===== src/rtl/tug_key_conditioner.sv =====
// Two-channel pushbutton front end for the tug-of-war light chain: synchronize,
// debounce and one-shot each key so a physical press yields exactly one pulse.
module tug_key_conditioner #(
  parameter int unsigned DEBOUNCE_CYCLES = 4,
  parameter bit          ACTIVE_LOW      = 1'b1
) (
  input  logic Clock,
  input  logic reset,
  input  logic key_l_raw,
  input  logic key_r_raw,
  input  logic freeze,
  output logic L,
  output logic R,
  output logic l_held,
  output logic r_held
);

  localparam int unsigned     CW       = $clog2(DEBOUNCE_CYCLES + 1);
  localparam logic [CW-1:0]   CNT_ONE  = CW'(1);
  localparam logic [CW-1:0]   CNT_LAST = CW'(DEBOUNCE_CYCLES - 1);

  if (DEBOUNCE_CYCLES < 2) begin : g_cfg_check
    $error("tug_key_conditioner: DEBOUNCE_CYCLES must be >= 2");
  end

  typedef enum logic [1:0] {
    IDLE,
    PRESS_WAIT,
    HELD,
    REL_WAIT
  } state_e;

  logic [1:0] key_raw;
  logic [1:0] p_raw;
  logic [1:0] pulse;
  logic [1:0] held;

  assign key_raw = {key_r_raw, key_l_raw};
  assign p_raw   = ACTIVE_LOW ? ~key_raw : key_raw;

  // Channel 0 is left, channel 1 is right; no arbitration between them.
  for (genvar g = 0; g < 2; g++) begin : g_chan
    logic          s1_q, s2_q;
    logic          pulse_q, pulse_d;
    state_e        state_q, state_d;
    logic [CW-1:0] cnt_q, cnt_d;

    always_ff @(posedge Clock or posedge reset) begin
      if (reset) begin
        s1_q    <= 1'b0;
        s2_q    <= 1'b0;
        state_q <= IDLE;
        cnt_q   <= '0;
        pulse_q <= 1'b0;
      end else begin
        s1_q    <= p_raw[g];
        s2_q    <= s1_q;
        state_q <= state_d;
        cnt_q   <= cnt_d;
        pulse_q <= pulse_d;
      end
    end

    always_comb begin
      state_d = state_q;
      cnt_d   = cnt_q;
      pulse_d = 1'b0;
      case (state_q)
        IDLE: begin
          if (s2_q) begin
            state_d = PRESS_WAIT;
            cnt_d   = CNT_ONE;
          end else begin
            cnt_d = '0;
          end
        end
        PRESS_WAIT: begin
          if (!s2_q) begin
            state_d = IDLE;
            cnt_d   = '0;
          end else if (cnt_q == CNT_LAST) begin
            // Freeze is only looked at here, so a frozen press is consumed.
            state_d = HELD;
            cnt_d   = '0;
            pulse_d = ~freeze;
          end else begin
            cnt_d = cnt_q + CNT_ONE;
          end
        end
        HELD: begin
          if (!s2_q) begin
            state_d = REL_WAIT;
            cnt_d   = CNT_ONE;
          end
        end
        REL_WAIT: begin
          if (s2_q) begin
            state_d = HELD;
            cnt_d   = '0;
          end else if (cnt_q == CNT_LAST) begin
            state_d = IDLE;
            cnt_d   = '0;
          end else begin
            cnt_d = cnt_q + CNT_ONE;
          end
        end
        default: begin
          state_d = IDLE;
          cnt_d   = '0;
        end
      endcase
    end

    assign pulse[g] = pulse_q;
    assign held[g]  = (state_q == HELD) || (state_q == REL_WAIT);
  end

  assign L      = pulse[0];
  assign R      = pulse[1];
  assign l_held = held[0];
  assign r_held = held[1];

endmodule


===== config.mk =====
export PLATFORM = ihp-sg13g2
export DESIGN_NAME = tug_key_conditioner
export DESIGN_NICKNAME = d
export VERILOG_FILES = /design/src/rtl/tug_key_conditioner.sv
export SDC_FILE = /design/constraint.sdc
export NUM_CORES = 1
export LEC_CHECK = 0
export BUFFER_PORTS_ARGS = -buffer_cell sg13g2_buf_2
export CORE_AREA = 20 20 83 86
export DETAILED_ROUTE_END_ITERATION = 8
export DIE_AREA = 0 0 103 106
export GPL_TIMING_DRIVEN = 0
export HOLD_SLACK_MARGIN = 0.02
export PLACE_DENSITY_LB_ADDON = 0.12
export SETUP_SLACK_MARGIN = 0.15
export SLEW_MARGIN = 20
export SYNTH_ARGS = -nofsm -noshare
export SYNTH_HDL_FRONTEND = slang
export SYNTH_SLANG_ARGS = --single-unit

===== constraint.sdc =====
create_clock -name Clock -period 0.89 [get_ports Clock]
set_clock_uncertainty 0.2 [all_clocks]
set_input_delay 0.178 -clock Clock [delete_from_list [all_inputs] [get_ports Clock]]
set_output_delay 0.178 -clock Clock [all_outputs]
set_load 0.01 [all_outputs]

===== ihp-sg13g2_excerpts/config.mk =====
# Excerpt of ihp-sg13g2/config.mk
# A value set with ?= is a default, which the design's own settings replace.
export DONT_USE_CELLS += \
sg13g2_lgcp_1 \
sg13g2_sighold \
sg13g2_slgcp_1 \
sg13g2_dfrbp_2
export IO_PLACER_V ?= Metal2
export IO_PLACER_H ?= Metal3
export CORE_MARGIN ?= 17.5
export PLACE_DENSITY ?= 0.65
export MIN_ROUTING_LAYER    ?= Metal2
export MAX_ROUTING_LAYER    ?= Metal5

===== ihp-sg13g2_excerpts/tech.lef =====
# Excerpt of ihp-sg13g2/lef/sg13g2_tech.lef
LAYER Metal1
  TYPE ROUTING ;
  DIRECTION HORIZONTAL ;
  PITCH 0.42 ;
  WIDTH 0.16 ;
END Metal1
LAYER Metal2
  TYPE ROUTING ;
  DIRECTION VERTICAL ;
  PITCH 0.48 ;
  WIDTH 0.20 ;
END Metal2
LAYER Metal3
  TYPE ROUTING ;
  DIRECTION HORIZONTAL ;
  PITCH 0.42 ;
  WIDTH 0.20 ;
END Metal3
LAYER Metal4
  TYPE ROUTING ;
  DIRECTION VERTICAL ;
  PITCH 0.48 ;
  WIDTH 0.20 ;
END Metal4
LAYER Metal5
  TYPE ROUTING ;
  DIRECTION HORIZONTAL ;
  PITCH 0.42 ;
  WIDTH 0.20 ;
END Metal5
# Excerpt of ihp-sg13g2/lef/sg13g2_stdcell.lef
SITE CoreSite
  CLASS CORE ;
  SIZE 0.48 BY 3.78 ;
END CoreSite

===== ihp-sg13g2_excerpts/setRC.tcl =====
# Excerpt of ihp-sg13g2/setRC.tcl
# kohm/um and pF/um, for estimates until the routed wires are extracted.
set_layer_rc -layer Metal2 -resistance 2.53519E-03 -capacitance 1.69121E-04
set_layer_rc -layer Metal3 -resistance 1.54329E-03 -capacitance 1.82832E-04
set_layer_rc -layer Metal4 -resistance 6.31424E-04 -capacitance 1.66454E-04
set_layer_rc -layer Metal5 -resistance 6.84051E-04 -capacitance 8.57431E-05
set_wire_rc -signal -resistance 2.07259E-03 -capacitance 1.73072E-04
set_wire_rc -clock -resistance 2.48603E-03 -capacitance 1.44812E-04

===== ihp-sg13g2_excerpts/cells.lib =====
/* Parts of the Liberty data used for synthesis and timing (excerpt, values as in the source).
   Cells: for some kinds of gate, the type with the most total area after synthesis (run 1). It also
   covers part of the worst setup path after layout (run 1). Some of that path's arcs have their
   delay table, with only the index points near the path's slews and loads. Other cells, attributes
   and tables are omitted. */
/* ihp-sg13g2/lib/sg13g2_stdcell_typ_1p20V_25C.lib */
library (sg13g2_stdcell_typ_1p20V_25C) {
  delay_model : table_lookup;
  capacitive_load_unit (1,pf);
  leakage_power_unit : "1pW";
  time_unit : "1ns";
  voltage_unit : "1V";
  nom_temperature : 25;
  nom_voltage : 1.2;
  operating_conditions (sg13g2_stdcell_typ_1p20V_25C) {
    process : 1;
    temperature : 25;
    voltage : 1.2;
  }
  lu_table_template (TIMING_DELAY_7x7ds1) {
    variable_1 : input_net_transition;
    variable_2 : total_output_net_capacitance;
  }
  cell (sg13g2_dfrbpq_1) {
    area : 48.9888;
    cell_leakage_power : 510.516;
    pin (Q) {
      direction : "output";
      function : "IQ";
      timing () {
        related_pin : "CLK";
        timing_sense : non_unate;
        timing_type : rising_edge;
        cell_fall (TIMING_DELAY_7x7ds1) {
          index_1 ("0.0186, 0.0966");
          index_2 ("0.001, 0.0234, 0.039");
          values ( \
            "0.154285, 0.209118, 0.243731", \
            "0.191894, 0.246853, 0.281603" \
          );
        }
      }
    }
    pin (CLK) {
      direction : "input";
      capacitance : 0.00276968;
    }
    pin (D) {
      direction : "input";
      capacitance : 0.00141962;
    }
    pin (RESET_B) {
      direction : "input";
      capacitance : 0.00508666;
    }
    ff (IQ,IQN) {
      clear : "RESET_B'";
      clocked_on : "CLK";
      next_state : "D";
    }
  }
  cell (sg13g2_inv_1) {
    area : 5.4432;
    cell_leakage_power : 63.0032;
    pin (Y) {
      direction : "output";
      function : "!(A)";
    }
    pin (A) {
      direction : "input";
      capacitance : 0.00286745;
    }
  }
  cell (sg13g2_inv_2) {
    area : 7.2576;
    pin (Y) {
      direction : "output";
      function : "!(A)";
      timing () {
        related_pin : "A";
        timing_sense : negative_unate;
        timing_type : combinational;
        cell_rise (TIMING_DELAY_7x7ds1) {
          index_1 ("0.0186, 0.0966, 0.174");
          index_2 ("0.001, 0.0468, 0.078");
          values ( \
            "0.0178818, 0.0843021, 0.127549", \
            "0.0336635, 0.126716, 0.171697", \
            "0.0413265, 0.160105, 0.210484" \
          );
        }
      }
    }
    pin (A) {
      direction : "input";
      capacitance : 0.00567488;
    }
  }
  cell (sg13g2_mux2_1) {
    area : 18.144;
    cell_leakage_power : 246.339;
    pin (X) {
      direction : "output";
      function : "(!S*A0)+(S*A1)";
    }
    pin (A0) {
      direction : "input";
      capacitance : 0.00278055;
    }
    pin (A1) {
      direction : "input";
      capacitance : 0.00288461;
    }
    pin (S) {
      direction : "input";
      capacitance : 0.00505031;
    }
  }
  cell (sg13g2_nand3_1) {
    area : 9.072;
    cell_leakage_power : 87.1848;
    pin (Y) {
      direction : "output";
      function : "!(A*B*C)";
    }
    pin (A) {
      direction : "input";
      capacitance : 0.00287977;
    }
    pin (B) {
      direction : "input";
      capacitance : 0.00300949;
    }
    pin (C) {
      direction : "input";
      capacitance : 0.00297917;
    }
  }
  cell (sg13g2_nand4_1) {
    area : 10.8864;
    pin (Y) {
      direction : "output";
      function : "!(A*B*C*D)";
      timing () {
        related_pin : "D";
        timing_sense : negative_unate;
        timing_type : combinational;
        cell_fall (TIMING_DELAY_7x7ds1) {
          index_1 ("0.0186, 0.0966, 0.174");
          index_2 ("0.001, 0.0234");
          values ( \
            "0.0829563, 0.26089", \
            "0.108794, 0.289985", \
            "0.1265, 0.313436" \
          );
        }
      }
    }
    pin (A) {
      direction : "input";
      capacitance : 0.00287103;
    }
    pin (B) {
      direction : "input";
      capacitance : 0.00301034;
    }
    pin (C) {
      direction : "input";
      capacitance : 0.00302907;
    }
    pin (D) {
      direction : "input";
      capacitance : 0.00299934;
    }
  }
  cell (sg13g2_nor4_1) {
    area : 10.8864;
    pin (Y) {
      direction : "output";
      function : "!(A+B+C+D)";
      timing () {
        related_pin : "D";
        timing_sense : negative_unate;
        timing_type : combinational;
        cell_rise (TIMING_DELAY_7x7ds1) {
          index_1 ("0.174, 0.3294");
          index_2 ("0.001, 0.0234");
          values ( \
            "0.114737, 0.393262", \
            "0.142229, 0.450934" \
          );
        }
      }
    }
    pin (A) {
      direction : "input";
      capacitance : 0.00298675;
    }
    pin (B) {
      direction : "input";
      capacitance : 0.003003;
    }
    pin (C) {
      direction : "input";
      capacitance : 0.00297233;
    }
    pin (D) {
      direction : "input";
      capacitance : 0.00283259;
    }
  }
  cell (sg13g2_xor2_1) {
    area : 14.5152;
    cell_leakage_power : 184.817;
    pin (X) {
      direction : "output";
      function : "(A^B)";
    }
    pin (A) {
      direction : "input";
      capacitance : 0.00574527;
    }
    pin (B) {
      direction : "input";
      capacitance : 0.00513561;
    }
  }
}

# The excerpt's cells in the synthesized netlist (run 1)
[synth_cell_usage] cell="dfrbpq_1" n=16 total_area_um2=783.8
[synth_cell_usage] cell="xor2_1" n=4 total_area_um2=58.1
[synth_cell_usage] cell="inv_1" n=7 total_area_um2=38.1
[synth_cell_usage] cell="mux2_1" n=2 total_area_um2=36.3
[synth_cell_usage] cell="nand3_1" n=4 total_area_um2=36.3
[synth_cell_usage] cell="nand4_1" n=2 total_area_um2=21.8
[synth_cell_usage] cell="nor4_1" n=1 total_area_um2=10.9
[synth_cell_usage] cell="inv_2" n=1 total_area_um2=7.3
[synth_cell_usage] cell="other types (11)" n=21 total_area_um2=197.7
[synth_cell_usage] cell="all cells" n=58 total_area_um2=1190.2

# Slew, load and delay along the final worst setup path (run 1)
# With extracted wires. A load is pins plus wire; the timer also models wire resistance, so a delay can differ from the table's value at that load.
[layout_path_start] path_kind="reg2reg" launch_clk_at_ns=0.1838
[layout_arcs] cell="dfrbpq_1" arc="CLK to Q" edge_in_out="rise to fall" input_wire_delay_ns=0.0000 input_slew_ns=0.0524 load_cap_pF=0.0060 cell_delay_ns=0.1829
[layout_arcs] cell="inv_2" arc="A to Y" edge_in_out="fall to rise" input_wire_delay_ns=0.0000 input_slew_ns=0.0280 load_cap_pF=0.0076 cell_delay_ns=0.0298
[layout_arcs] cell="nand4_1" arc="D to Y" edge_in_out="rise to fall" input_wire_delay_ns=0.0001 input_slew_ns=0.0238 load_cap_pF=0.0144 cell_delay_ns=0.1915
[layout_arcs] cell="nor4_1" arc="D to Y" edge_in_out="fall to rise" input_wire_delay_ns=0.0002 input_slew_ns=0.1882 load_cap_pF=0.0032 cell_delay_ns=0.1450
[layout_capture] t_arrival_ns=0.7334 t_required_ns=0.7220 setup_slack_ns=-0.0114

==> results of run 1 <==
## layer usage
| layer | vias up | part of all wire, % | global-route usage (%) |
|---|---|---|---|
| Metal5 | - | 0 | 0 |
| Metal4 | 0 | 0 | 0 |
| Metal3 | 0 | 43 | 4.28 |
| Metal2 | 199 | 57 | 6.99 |
| Metal1 | 269 | - | - |
## power by group
part | internal [W] | switching (W)
Sequential | 0.00126 | 0.000128
Clock | 0.000136 | 0.000153
Combinational | 0.000421 | 0.000253
## through the flow
step / instances / hold slack (ns) / TNS, ns / setup WS (ns) / utilization, %
detailed placement: 68 / -0.0147 / -0.0280 / -0.0246 / 34.4
global route: 91 / -0.111 / -0.341 / -0.0655 / 41.8
floorplan: 58 / -0.0164 / 0 / 0.0264 / -
global placement: 66 / -0.0156 / -0.0369 / -0.0212 / 34.0
finish: 91 / -0.0983 / -0.0261 / -0.0113 / 41.8
CTS: 88 / -0.115 / -0.0179 / -0.0103 / 40.6
## critical path, stage by stage, from the launching register on
cell	delay, ns
dfrbpq_1	0.18
inv_2	0.03
nand4_1	0.19
nor4_1	0.15
## registers in the layout, indices dropped and copies added (netlist names)
name and cells:
g_chan.s2_q 2, R 1, g_chan.cnt_q 6, g_chan.s1_q 2, g_chan.state_q 4, L 1
## cell usage in the layout, fill, tap and decap left out, types with 4 or more instances in the layout
cell type,count
o21ai_1,4
xor2_1,4
buf_8,4
dfrbpq_2,10
buf_1,12
dfrbpq_1,6
buf_2,15
inv_1,4
inv_2,4
nand3_1,4
## how the worst max path moves through the flow
stage | slack, ns | end | cells past startpoint | start
final | -0.01 | R$_DFF_PP0_ | 3 | g_chan[1].cnt_q[2]$_DFFE_PP0P_
after floorplan | 0.03 | g_chan[0].state_q[1]$_DFFE_PP0P_ | 3 | g_chan[0].cnt_q[0]$_DFFE_PP0P_
after detailed placement | -0.02 | g_chan[0].state_q[1]$_DFFE_PP0P_ | 3 | g_chan[0].state_q[0]$_DFFE_PP0P_
after global placement | -0.02 | g_chan[0].state_q[1]$_DFFE_PP0P_ | 3 | g_chan[0].state_q[0]$_DFFE_PP0P_
after global routing | -0.07 | R$_DFF_PP0_ | 3 | g_chan[1].cnt_q[2]$_DFFE_PP0P_
after CTS | -0.01 | R$_DFF_PP0_ | 3 | g_chan[1].cnt_q[2]$_DFFE_PP0P_
## area by class of cell
| type | instances | area share, % |
|---|---|---|
| Clock buffer | 7 | 3.80 |
| Inverter | 8 | 3.22 |
| Multi-Input combinational cell | 34 | 23.8 |
| Sequential cell | 16 | 50.9 |
| Timing Repair Buffer | 26 | 18.3 |
## what timing repair did
| action | in CTS | in global routing |
|---|---|---|
| endpoints found under the setup margin | 15 | 16 |
| endpoints found under the hold margin | 6 | 6 |
| pin swaps | 8 | 5 |
| gates resized for setup | 13 | 5 |
| setup buffers | 13 | 2 |
## cells by family (layout without fill, tap and decap cells)
family	Yosys count	count (layout)	synth area share [%]
AOI/OAI and AO/OA	6	6	4.72
xor gates and xnor gates	4	4	4.88
buffers and inverters	8	41	3.81
DFF	16	16	65.9
muxes	2	2	3.05
and+or+nand+nor	22	22	17.7
==> flow_metrics.env, run 1 <==
export IMPL_outcome="finished, violations left"
export IMPL_violations="negative hold slack, negative setup slack"
export IMPL_clk_latency_ns=0.18
export IMPL_grt_pass1_wl_um=3040
export IMPL_synth_seq_cells=16
export IMPL_hp_start="key_l_raw"
export IMPL_path_class="register to register"
export IMPL_h_tree_depth=2
export IMPL_placed_area_um2=1300
export IMPL_rsz0062_at_grt="true"
export IMPL_diodes=0
export IMPL_drc=0
export IMPL_slew_headroom_pct=91.1
export IMPL_min_period_ns=0.901
export IMPL_ir_drop_v=0.00624
export IMPL_rows=16
export IMPL_slew_violations=0
export IMPL_setup_worst_path_end_class="register"
export IMPL_die_x_um=103
export IMPL_drive_gt1_share_pct=42.9
export IMPL_grt_max_degree=9
export IMPL_fanout_violations=0
export IMPL_fmaxAchievable_mhz=1110
export IMPL_via_per_inst=5.14
export IMPL_die_h_um=106
export IMPL_fin_area_um2=1580
export IMPL_worstHoldEndpoint="g_chan[0].s1_q$_DFF_PP0_"
export IMPL_final_hold_viol_count=5
export IMPL_first_pass_iters=4
export IMPL_fillers=232
export IMPL_antenna_found_initial=0
export IMPL_p_total_w=0.00235
export IMPL_worstHoldPathType="input port to register"
export IMPL_multi_input_comb_area_um2=376
export IMPL_grt_usage_pct=2.72
export IMPL_ant_nets=0
export IMPL_setup_slack_ns=-0.0113
export IMPL_yosysSeqAreaShare_pct=65.9
export IMPL_overflow=0
export IMPL_syn_instance_count=58
export IMPL_synth_area_leaders="dfrbpq_1, xor2_1, inv_1"
export IMPL_whs_path_depth=2
export IMPL_final_nets=96
export IMPL_dr_wl_metal3_um=798
export IMPL_dp_hpwl_um=1170
export IMPL_whs_ns=-0.0983
export IMPL_cts_tree="built"
export IMPL_yosys_most_used_dff="dfrbpq_1"
export IMPL_reg2reg_depth=3
export IMPL_die_area_um2=10900
export IMPL_syn_to_final_growth_pct=32.5
export IMPL_numCtsBuffers=5
export IMPL_wl_metal2_um=1070
export IMPL_io_buffers=8
export IMPL_seq_area_um2=802
export IMPL_startpoint_type="register"
export IMPL_yosysUniqueCellTypes=19
export IMPL_cts_root_buf="buf_2"
export IMPL_synth_area_um2=1190
export IMPL_yosysWarnings=1
export IMPL_p_per_area_nw_per_um2=1490
export IMPL_ios=9
export IMPL_synth_top_area_share_pct=65.9
export IMPL_clk_pin_slew_ns=0.05
export IMPL_post_drt_wl_per_cell_um=20.5
export IMPL_clockBufferDepth=2
export IMPL_wl_um=1860
export IMPL_worstPathArrival_ns=0.73
export IMPL_synth_common_cells="dfrbpq_1, inv_1"
export IMPL_crit_required_ns=0.72
export IMPL_start_util_pct=31.5
export IMPL_yosysMostFrequentCell="dfrbpq_1"
export IMPL_drt_initial_drc_count=16
export IMPL_clkSinkCount=16
export IMPL_grt_pass1_vias=530
export IMPL_globalplace_congestion=0.478
export IMPL_r2r_start="g_chan[1].cnt_q[2]$_DFFE_PP0P_"
export IMPL_synth_top_cell_by_area="dfrbpq_1"
export IMPL_power_leakage_nw=147
export IMPL_coreArea_um2=3770
export IMPL_rrSetupSlack_ns=-0.01
export IMPL_synth_fp_nets=63
export IMPL_timing_final_crit_share_pct=101
export IMPL_setup_violations_final=4
export IMPL_tightest_slew_ns=0.224
export IMPL_n_tap_cell=0
export IMPL_metal4WireLength_um=0
export IMPL_vias=468
export IMPL_worstPathMaxFanout=3
export IMPL_avgSynthCellArea_um2=20.5
export IMPL_maxCapViolations=0
export IMPL_reg2reg_to="R$_DFF_PP0_"
Power figures use the tool's default switching activity.
==> run 2, diff against run 1 <==
--- a/config.mk
+++ b/config.mk
@@ -7,11 +7,13 @@
 export LEC_CHECK = 0
 export BUFFER_PORTS_ARGS = -buffer_cell sg13g2_buf_2
 export CORE_AREA = 20 20 83 86
+export CTS_BUF_LIST = sg13g2_buf_4 sg13g2_buf_8
+export CTS_CLUSTER_DIAMETER = 120
 export DETAILED_ROUTE_END_ITERATION = 8
 export DIE_AREA = 0 0 103 106
 export GPL_TIMING_DRIVEN = 0
 export HOLD_SLACK_MARGIN = 0.02
-export PLACE_DENSITY_LB_ADDON = 0.12
+export PLACE_DENSITY_LB_ADDON = 0.05
 export SETUP_SLACK_MARGIN = 0.15
 export SLEW_MARGIN = 20
 export SYNTH_ARGS = -nofsm -noshare
==> flow_metrics.env, run 2 (synthesis gave the netlist of run 1 again) <==
export IMPL_outcome="finished, violations left"
export IMPL_violations="negative hold slack, negative setup slack"
export IMPL_switchingPower_w=0.000548
export IMPL_placed_area_um2=1300
export IMPL_setup_slack_ns=-0.00569
export IMPL_drc=0
export IMPL_coreArea_um2=3770
export IMPL_fin_tns_setup_ns=-0.00569
export IMPL_min_period_ns=0.896
export IMPL_timing_final_crit_share_pct=101
export IMPL_grt_usage_pct=2.81
export IMPL_clockBufferDepth=2
export IMPL_drive_gt1_share_pct=38.9
export IMPL_antenna_found_initial=0
export IMPL_start_util_pct=31.5
export IMPL_via_per_inst=5.11
export IMPL_ant_nets=0
export IMPL_crit_required_ns=0.75
export IMPL_rows=16
export IMPL_p_int_w=0.00189
export IMPL_whs_ns=-0.101
export IMPL_worstPathMaxFanout=5
export IMPL_final_hold_viol_count=6
export IMPL_clkSinkCount=16
export IMPL_fmaxAchievable_mhz=1120
export IMPL_setup_worst_path_end_class="register"
export IMPL_die_h_um=106
export IMPL_metal4WireLength_um=0
export IMPL_p_sw_share_pct=22.5
export IMPL_clockPowerShare_pct=15.7
export IMPL_die_x_um=103
export IMPL_globalplace_congestion=0.478
export IMPL_path_class="register to register"
export IMPL_maxCapViolations=0
export IMPL_largest_reg_flops=6
export IMPL_wl_metal2_um=1010
export IMPL_numCtsBuffers=5
export IMPL_n_tap_cell=0
export IMPL_reg_top3="g_chan.cnt_q (6), g_chan.state_q (4)"
export IMPL_setup_violations_final=1
export IMPL_slew_headroom_pct=90.7
export IMPL_clk_latency_ns=0.18
export IMPL_grt_pass1_wl_um=3150
export IMPL_grt_max_degree=9
export IMPL_drt_initial_drc_count=2
export IMPL_diodes=0
export IMPL_overflow=0
export IMPL_dp_hpwl_um=1120
export IMPL_cts_tree="built"
export IMPL_syn_to_final_growth_pct=35.4
export IMPL_cts_root_buf="buf_4"
export IMPL_wl_um=1890
export IMPL_ios=9
export IMPL_tightest_slew_ns=0.233
export IMPL_pwr_share_seq_pct=56.1
export IMPL_dr_wl_metal3_um=876
export IMPL_worstPathArrival_ns=0.75
export IMPL_worstHoldPathType="input port to register"
export IMPL_io_buffers=8
export IMPL_slew_violations=0
export IMPL_final_common_cell="buf_1"
export IMPL_first_pass_iters=2
export IMPL_h_tree_depth=2
export IMPL_fanout_violations=0
export IMPL_pwr_share_comb_pct=28.2
export IMPL_ir_drop_v=0.00589
export IMPL_post_drt_wl_per_cell_um=19.9
export IMPL_clk_pin_slew_ns=0.04
export IMPL_startpoint_type="register"
export IMPL_grt_pass1_vias=520
export IMPL_largest_register="g_chan.cnt_q"
export IMPL_vias=485
export IMPL_p_total_w=0.00244
export IMPL_layout_common_cells="buf_1, dfrbpq_2, buf_2"
export IMPL_die_area_um2=10900
export IMPL_fin_area_um2=1610
export IMPL_rsz0062_at_grt="true"
export IMPL_final_nets=99
export IMPL_p_per_area_nw_per_um2=1510
export IMPL_power_leakage_nw=142
[run 2: cell types whose count changed in the layout (fill, tap and decap cells not counted)]
cell / change
inv_1: +4
nor2b_1: -1
buf_4: +5
buf_2: -5
nor4_2: +1
nor4_1: -1
nor2_2: -2
buf_8: -1
inv_2: -2
buf_1: +3
nor2b_2: +1
dlygate4sd3_1: -1
inv_4: +1
nor2_1: +2
[run 2: final timing paths]
| path | depth (start not counted) | to | slack [ns] | startpoint |
|---|---|---|---|---|
| max | 4 | g_chan[0].cnt_q[1]$_DFFE_PP0P_ | -0.006 | g_chan[0].state_q[1]$_DFFE_PP0P_ |
| min | 2 | g_chan[1].s1_q$_DFF_PP0_ | -0.10 | key_r_raw |
| min reg2reg | 0 | g_chan[0].s2_q$_DFF_PP0_ | -0.01 | g_chan[0].s1_q$_DFF_PP0_ |
| max in group asynchronous | 3 | R$_DFF_PP0_ | 0.21 | reset |
| min in group asynchronous | 3 | g_chan[1].s2_q$_DFF_PP0_ | 0.23 | reset |
| max reg2reg | 4 | g_chan[0].cnt_q[1]$_DFFE_PP0P_ | -0.006 | g_chan[0].state_q[1]$_DFFE_PP0P_ |
[run 2: stage by stage]
stage / worst slack (ns) / instances / hold slack (ns) / utilization (%)
floorplan: 0.0264 / 58 / -0.0164 / -
global placement: -0.0336 / 66 / -0.0161 / 34.0
detailed placement: -0.0185 / 68 / -0.0142 / 34.4
CTS: -0.0113 / 91 / -0.107 / 41.2
global route: -0.0578 / 95 / -0.104 / 42.7
finish: -0.00569 / 95 / -0.101 / 42.7
[run 2: cell type report]
class,count,area [um^2]
fillers,243,2160
clock buffers,5,72.6
clock inverters,3,16.3
flip-flops and latches,16,802
multi-input cells,34,383
repair buffers,29,285
inverters,8,52.6
[run 2: repair_timing]
item                                    4_1_cts  5_1_grt
pin swaps                                     7        6
endpoints found under the setup margin       15       16
endpoints found under the hold margin         6        6
setup buffers                                15        4
gates cloned                                  0        0
gates resized for setup                       9        5
[run 2: power by group through the flow]
stage | clock network [W] | logic, W | registers (W)
finish | 0.000382 | 0.000687 | 0.00137
global route | 0.000439 | 0.000751 | 0.00139
CTS | 0.000398 | 0.000594 | 0.00138
detailed placement | 0 | 0.000339 | 0.00142
global placement | 0 | 0.000335 | 0.00142
floorplan | 0 | 0.000255 | 0.00139
[run 2: routing by layer]
| metal | up-vias | GRT usage, % | share of wire [%] |
|---|---|---|---|
| Metal1 | 282 | - | - |
| Metal2 | 203 | 7.08 | 54 |
| Metal3 | 0 | 4.54 | 46 |
| Metal4 | 0 | 0 | 0 |
| Metal5 | - | 0 | 0 |
[run 2: critical path: stages, from the launching register on]
cell	delay (ns)
dfrbpq_2	0.21
xor2_1	0.14
buf_1	0.10
nand3_1	0.08
o21ai_1	0.04
==> run 3, diff against run 2 <==
--- a/config.mk
+++ b/config.mk
@@ -6,11 +6,11 @@
 export NUM_CORES = 1
 export LEC_CHECK = 0
 export BUFFER_PORTS_ARGS = -buffer_cell sg13g2_buf_2
-export CORE_AREA = 20 20 83 86
+export CORE_AREA = 25 25 88 91
 export CTS_BUF_LIST = sg13g2_buf_4 sg13g2_buf_8
 export CTS_CLUSTER_DIAMETER = 120
 export DETAILED_ROUTE_END_ITERATION = 8
-export DIE_AREA = 0 0 103 106
+export DIE_AREA = 0 0 113 116
 export GPL_TIMING_DRIVEN = 0
 export HOLD_SLACK_MARGIN = 0.02
 export PLACE_DENSITY_LB_ADDON = 0.05
==> flow_metrics.env, run 3 (synthesis gave the netlist of run 1 again) <==
export IMPL_outcome="finished, violations left"
export IMPL_violations="negative hold slack"
export IMPL_rows=17
export IMPL_p_total_w=0.00245
export IMPL_final_hold_viol_count=6
export IMPL_worstHoldPathType="input port to register"
export IMPL_timing_final_crit_share_pct=99.1
export IMPL_overflow=0
export IMPL_reg2reg_to="g_chan[0].cnt_q[2]$_DFFE_PP0P_"
export IMPL_whs_ns=-0.102
export IMPL_cts_tree="built"
export IMPL_via_per_inst=5.01
export IMPL_clkSinkCount=16
export IMPL_multi_input_comb_area_um2=383
export IMPL_coreArea_um2=4010
export IMPL_dp_hpwl_um=1240
export IMPL_vias=476
export IMPL_slew_headroom_pct=90.9
export IMPL_cts_root_buf="buf_4"
export IMPL_drt_initial_drc_count=15
export IMPL_fin_cells=95
export IMPL_reg_top3="g_chan.cnt_q (6), g_chan.state_q (4)"
export IMPL_seq_area_um2=802
export IMPL_final_nets=99
export IMPL_p_per_area_nw_per_um2=1520
export IMPL_ios=9
export IMPL_numCtsBuffers=5
export IMPL_fin_tns_setup_ns=0
export IMPL_wl_metal2_um=1040
export IMPL_globalplace_congestion=0.481
export IMPL_critPathLaunch="g_chan[0].state_q[1]$_DFFE_PP0P_"
export IMPL_diodes=0
export IMPL_largest_reg_flops=6
export IMPL_worstPathArrival_ns=0.73
export IMPL_antenna_found_initial=0
export IMPL_wl_um=1950
export IMPL_n_tap_cell=0
export IMPL_placedCellCount=68
export IMPL_first_pass_iters=2
export IMPL_layout_common_cells="buf_1, buf_2, dfrbpq_2"
export IMPL_start_util_pct=29.7
export IMPL_crit_required_ns=0.74
export IMPL_grt_pass1_wl_um=3180
export IMPL_syn_to_final_growth_pct=35.2
export IMPL_rrSetupSlack_ns=0.008
export IMPL_whs_path_depth=2
export IMPL_die_h_um=116
export IMPL_ant_nets=0
export IMPL_dr_wl_metal3_um=908
export IMPL_rsz0062_at_grt="true"
export IMPL_fmaxAchievable_mhz=1130
export IMPL_setup_slack_ns=0.00818
export IMPL_grt_pass1_vias=538
export IMPL_startpoint_type="register"
export IMPL_final_common_cell="buf_1"
export IMPL_grt_max_degree=9
export IMPL_power_leakage_nw=157
export IMPL_metal4WireLength_um=0
export IMPL_setup_worst_path_end_class="register"
export IMPL_io_buffers=8
export IMPL_setup_violations_final=0
export IMPL_largest_register="g_chan.cnt_q"
export IMPL_grt_usage_pct=2.39
export IMPL_maxCapViolations=0
export IMPL_clk_latency_ns=0.18
export IMPL_min_period_ns=0.882
export IMPL_die_area_um2=13100
export IMPL_slew_violations=0
export IMPL_ir_drop_v=0.00768
export IMPL_worstPathMaxFanout=4
export IMPL_reg2reg_depth=3
export IMPL_fanout_violations=0
export IMPL_endpoint="g_chan[0].cnt_q[2]$_DFFE_PP0P_"
export IMPL_clockBufferDepth=2
export IMPL_tightest_slew_ns=0.229
export IMPL_final_util_pct=40.1
export IMPL_r2r_start="g_chan[0].state_q[1]$_DFFE_PP0P_"
export IMPL_h_tree_depth=2
export IMPL_fillers=259
export IMPL_drc=0
export IMPL_drive_gt1_share_pct=41.1
export IMPL_post_drt_wl_per_cell_um=20.5
export IMPL_path_class="register to register"
export IMPL_dp_slack_ns=-0.0280
export IMPL_die_x_um=113
export IMPL_clk_pin_slew_ns=0.04
## run 3: area by class of cell
cell class,count,area share (%)
clock inverters,3,1.01
repair buffers,29,17.5
clock buffers,5,4.51
flip-flops and latches,16,49.8
inverters,8,3.38
multi-input cells,34,23.8
## run 3: worst min-delay path by stage
stage	start	endpoint	slack, ns
final	key_l_raw	g_chan[0].s1_q$_DFF_PP0_	-0.10
after global routing	key_l_raw	g_chan[0].s1_q$_DFF_PP0_	-0.12
after CTS	key_l_raw	g_chan[0].s1_q$_DFF_PP0_	-0.11
after detailed placement	g_chan[1].s1_q$_DFF_PP0_	g_chan[1].s2_q$_DFF_PP0_	-0.02
after global placement	g_chan[1].s1_q$_DFF_PP0_	g_chan[1].s2_q$_DFF_PP0_	-0.02
after floorplan	g_chan[0].s1_q$_DFF_PP0_	g_chan[0].s2_q$_DFF_PP0_	-0.02
## run 3: per-stage QoR
step           hold WS, ns  cell area, um^2
2_1_floorplan      -0.0164             1210
3_3_place_gp       -0.0161             1280
3_5_place_dp       -0.0158             1300
4_1_cts             -0.109             1560
5_1_grt             -0.119             1610
6_report            -0.102             1610
## run 3: where the power goes
part           switching (W)  total, W  internal [W]
logic               0.000271  0.000689      0.000418
registers           0.000118   0.00138       0.00126
clock network       0.000166  0.000382      0.000216
## run 3: worst max-delay path: stages, from the launching register on
cell	delay (ns)
dfrbpq_2	0.21
xor2_1	0.14
nand4_1	0.13
o21ai_1	0.07
## run 3: routing by layer
metal	vias up	GRT usage (%)	share of wire, %
Metal1	284	-	-
Metal2	192	5.34	53
Metal3	0	4.28	47
Metal4	0	0	0
Metal5	-	0	0
## run 3: repair_timing
item / 4_1_cts / 5_1_grt
hold endpoints to repair: 6 / 6
gates resized for setup: 9 / 7
pin swaps: 7 / 5
endpoints found under the setup margin: 15 / 16
setup buffers: 16 / 3
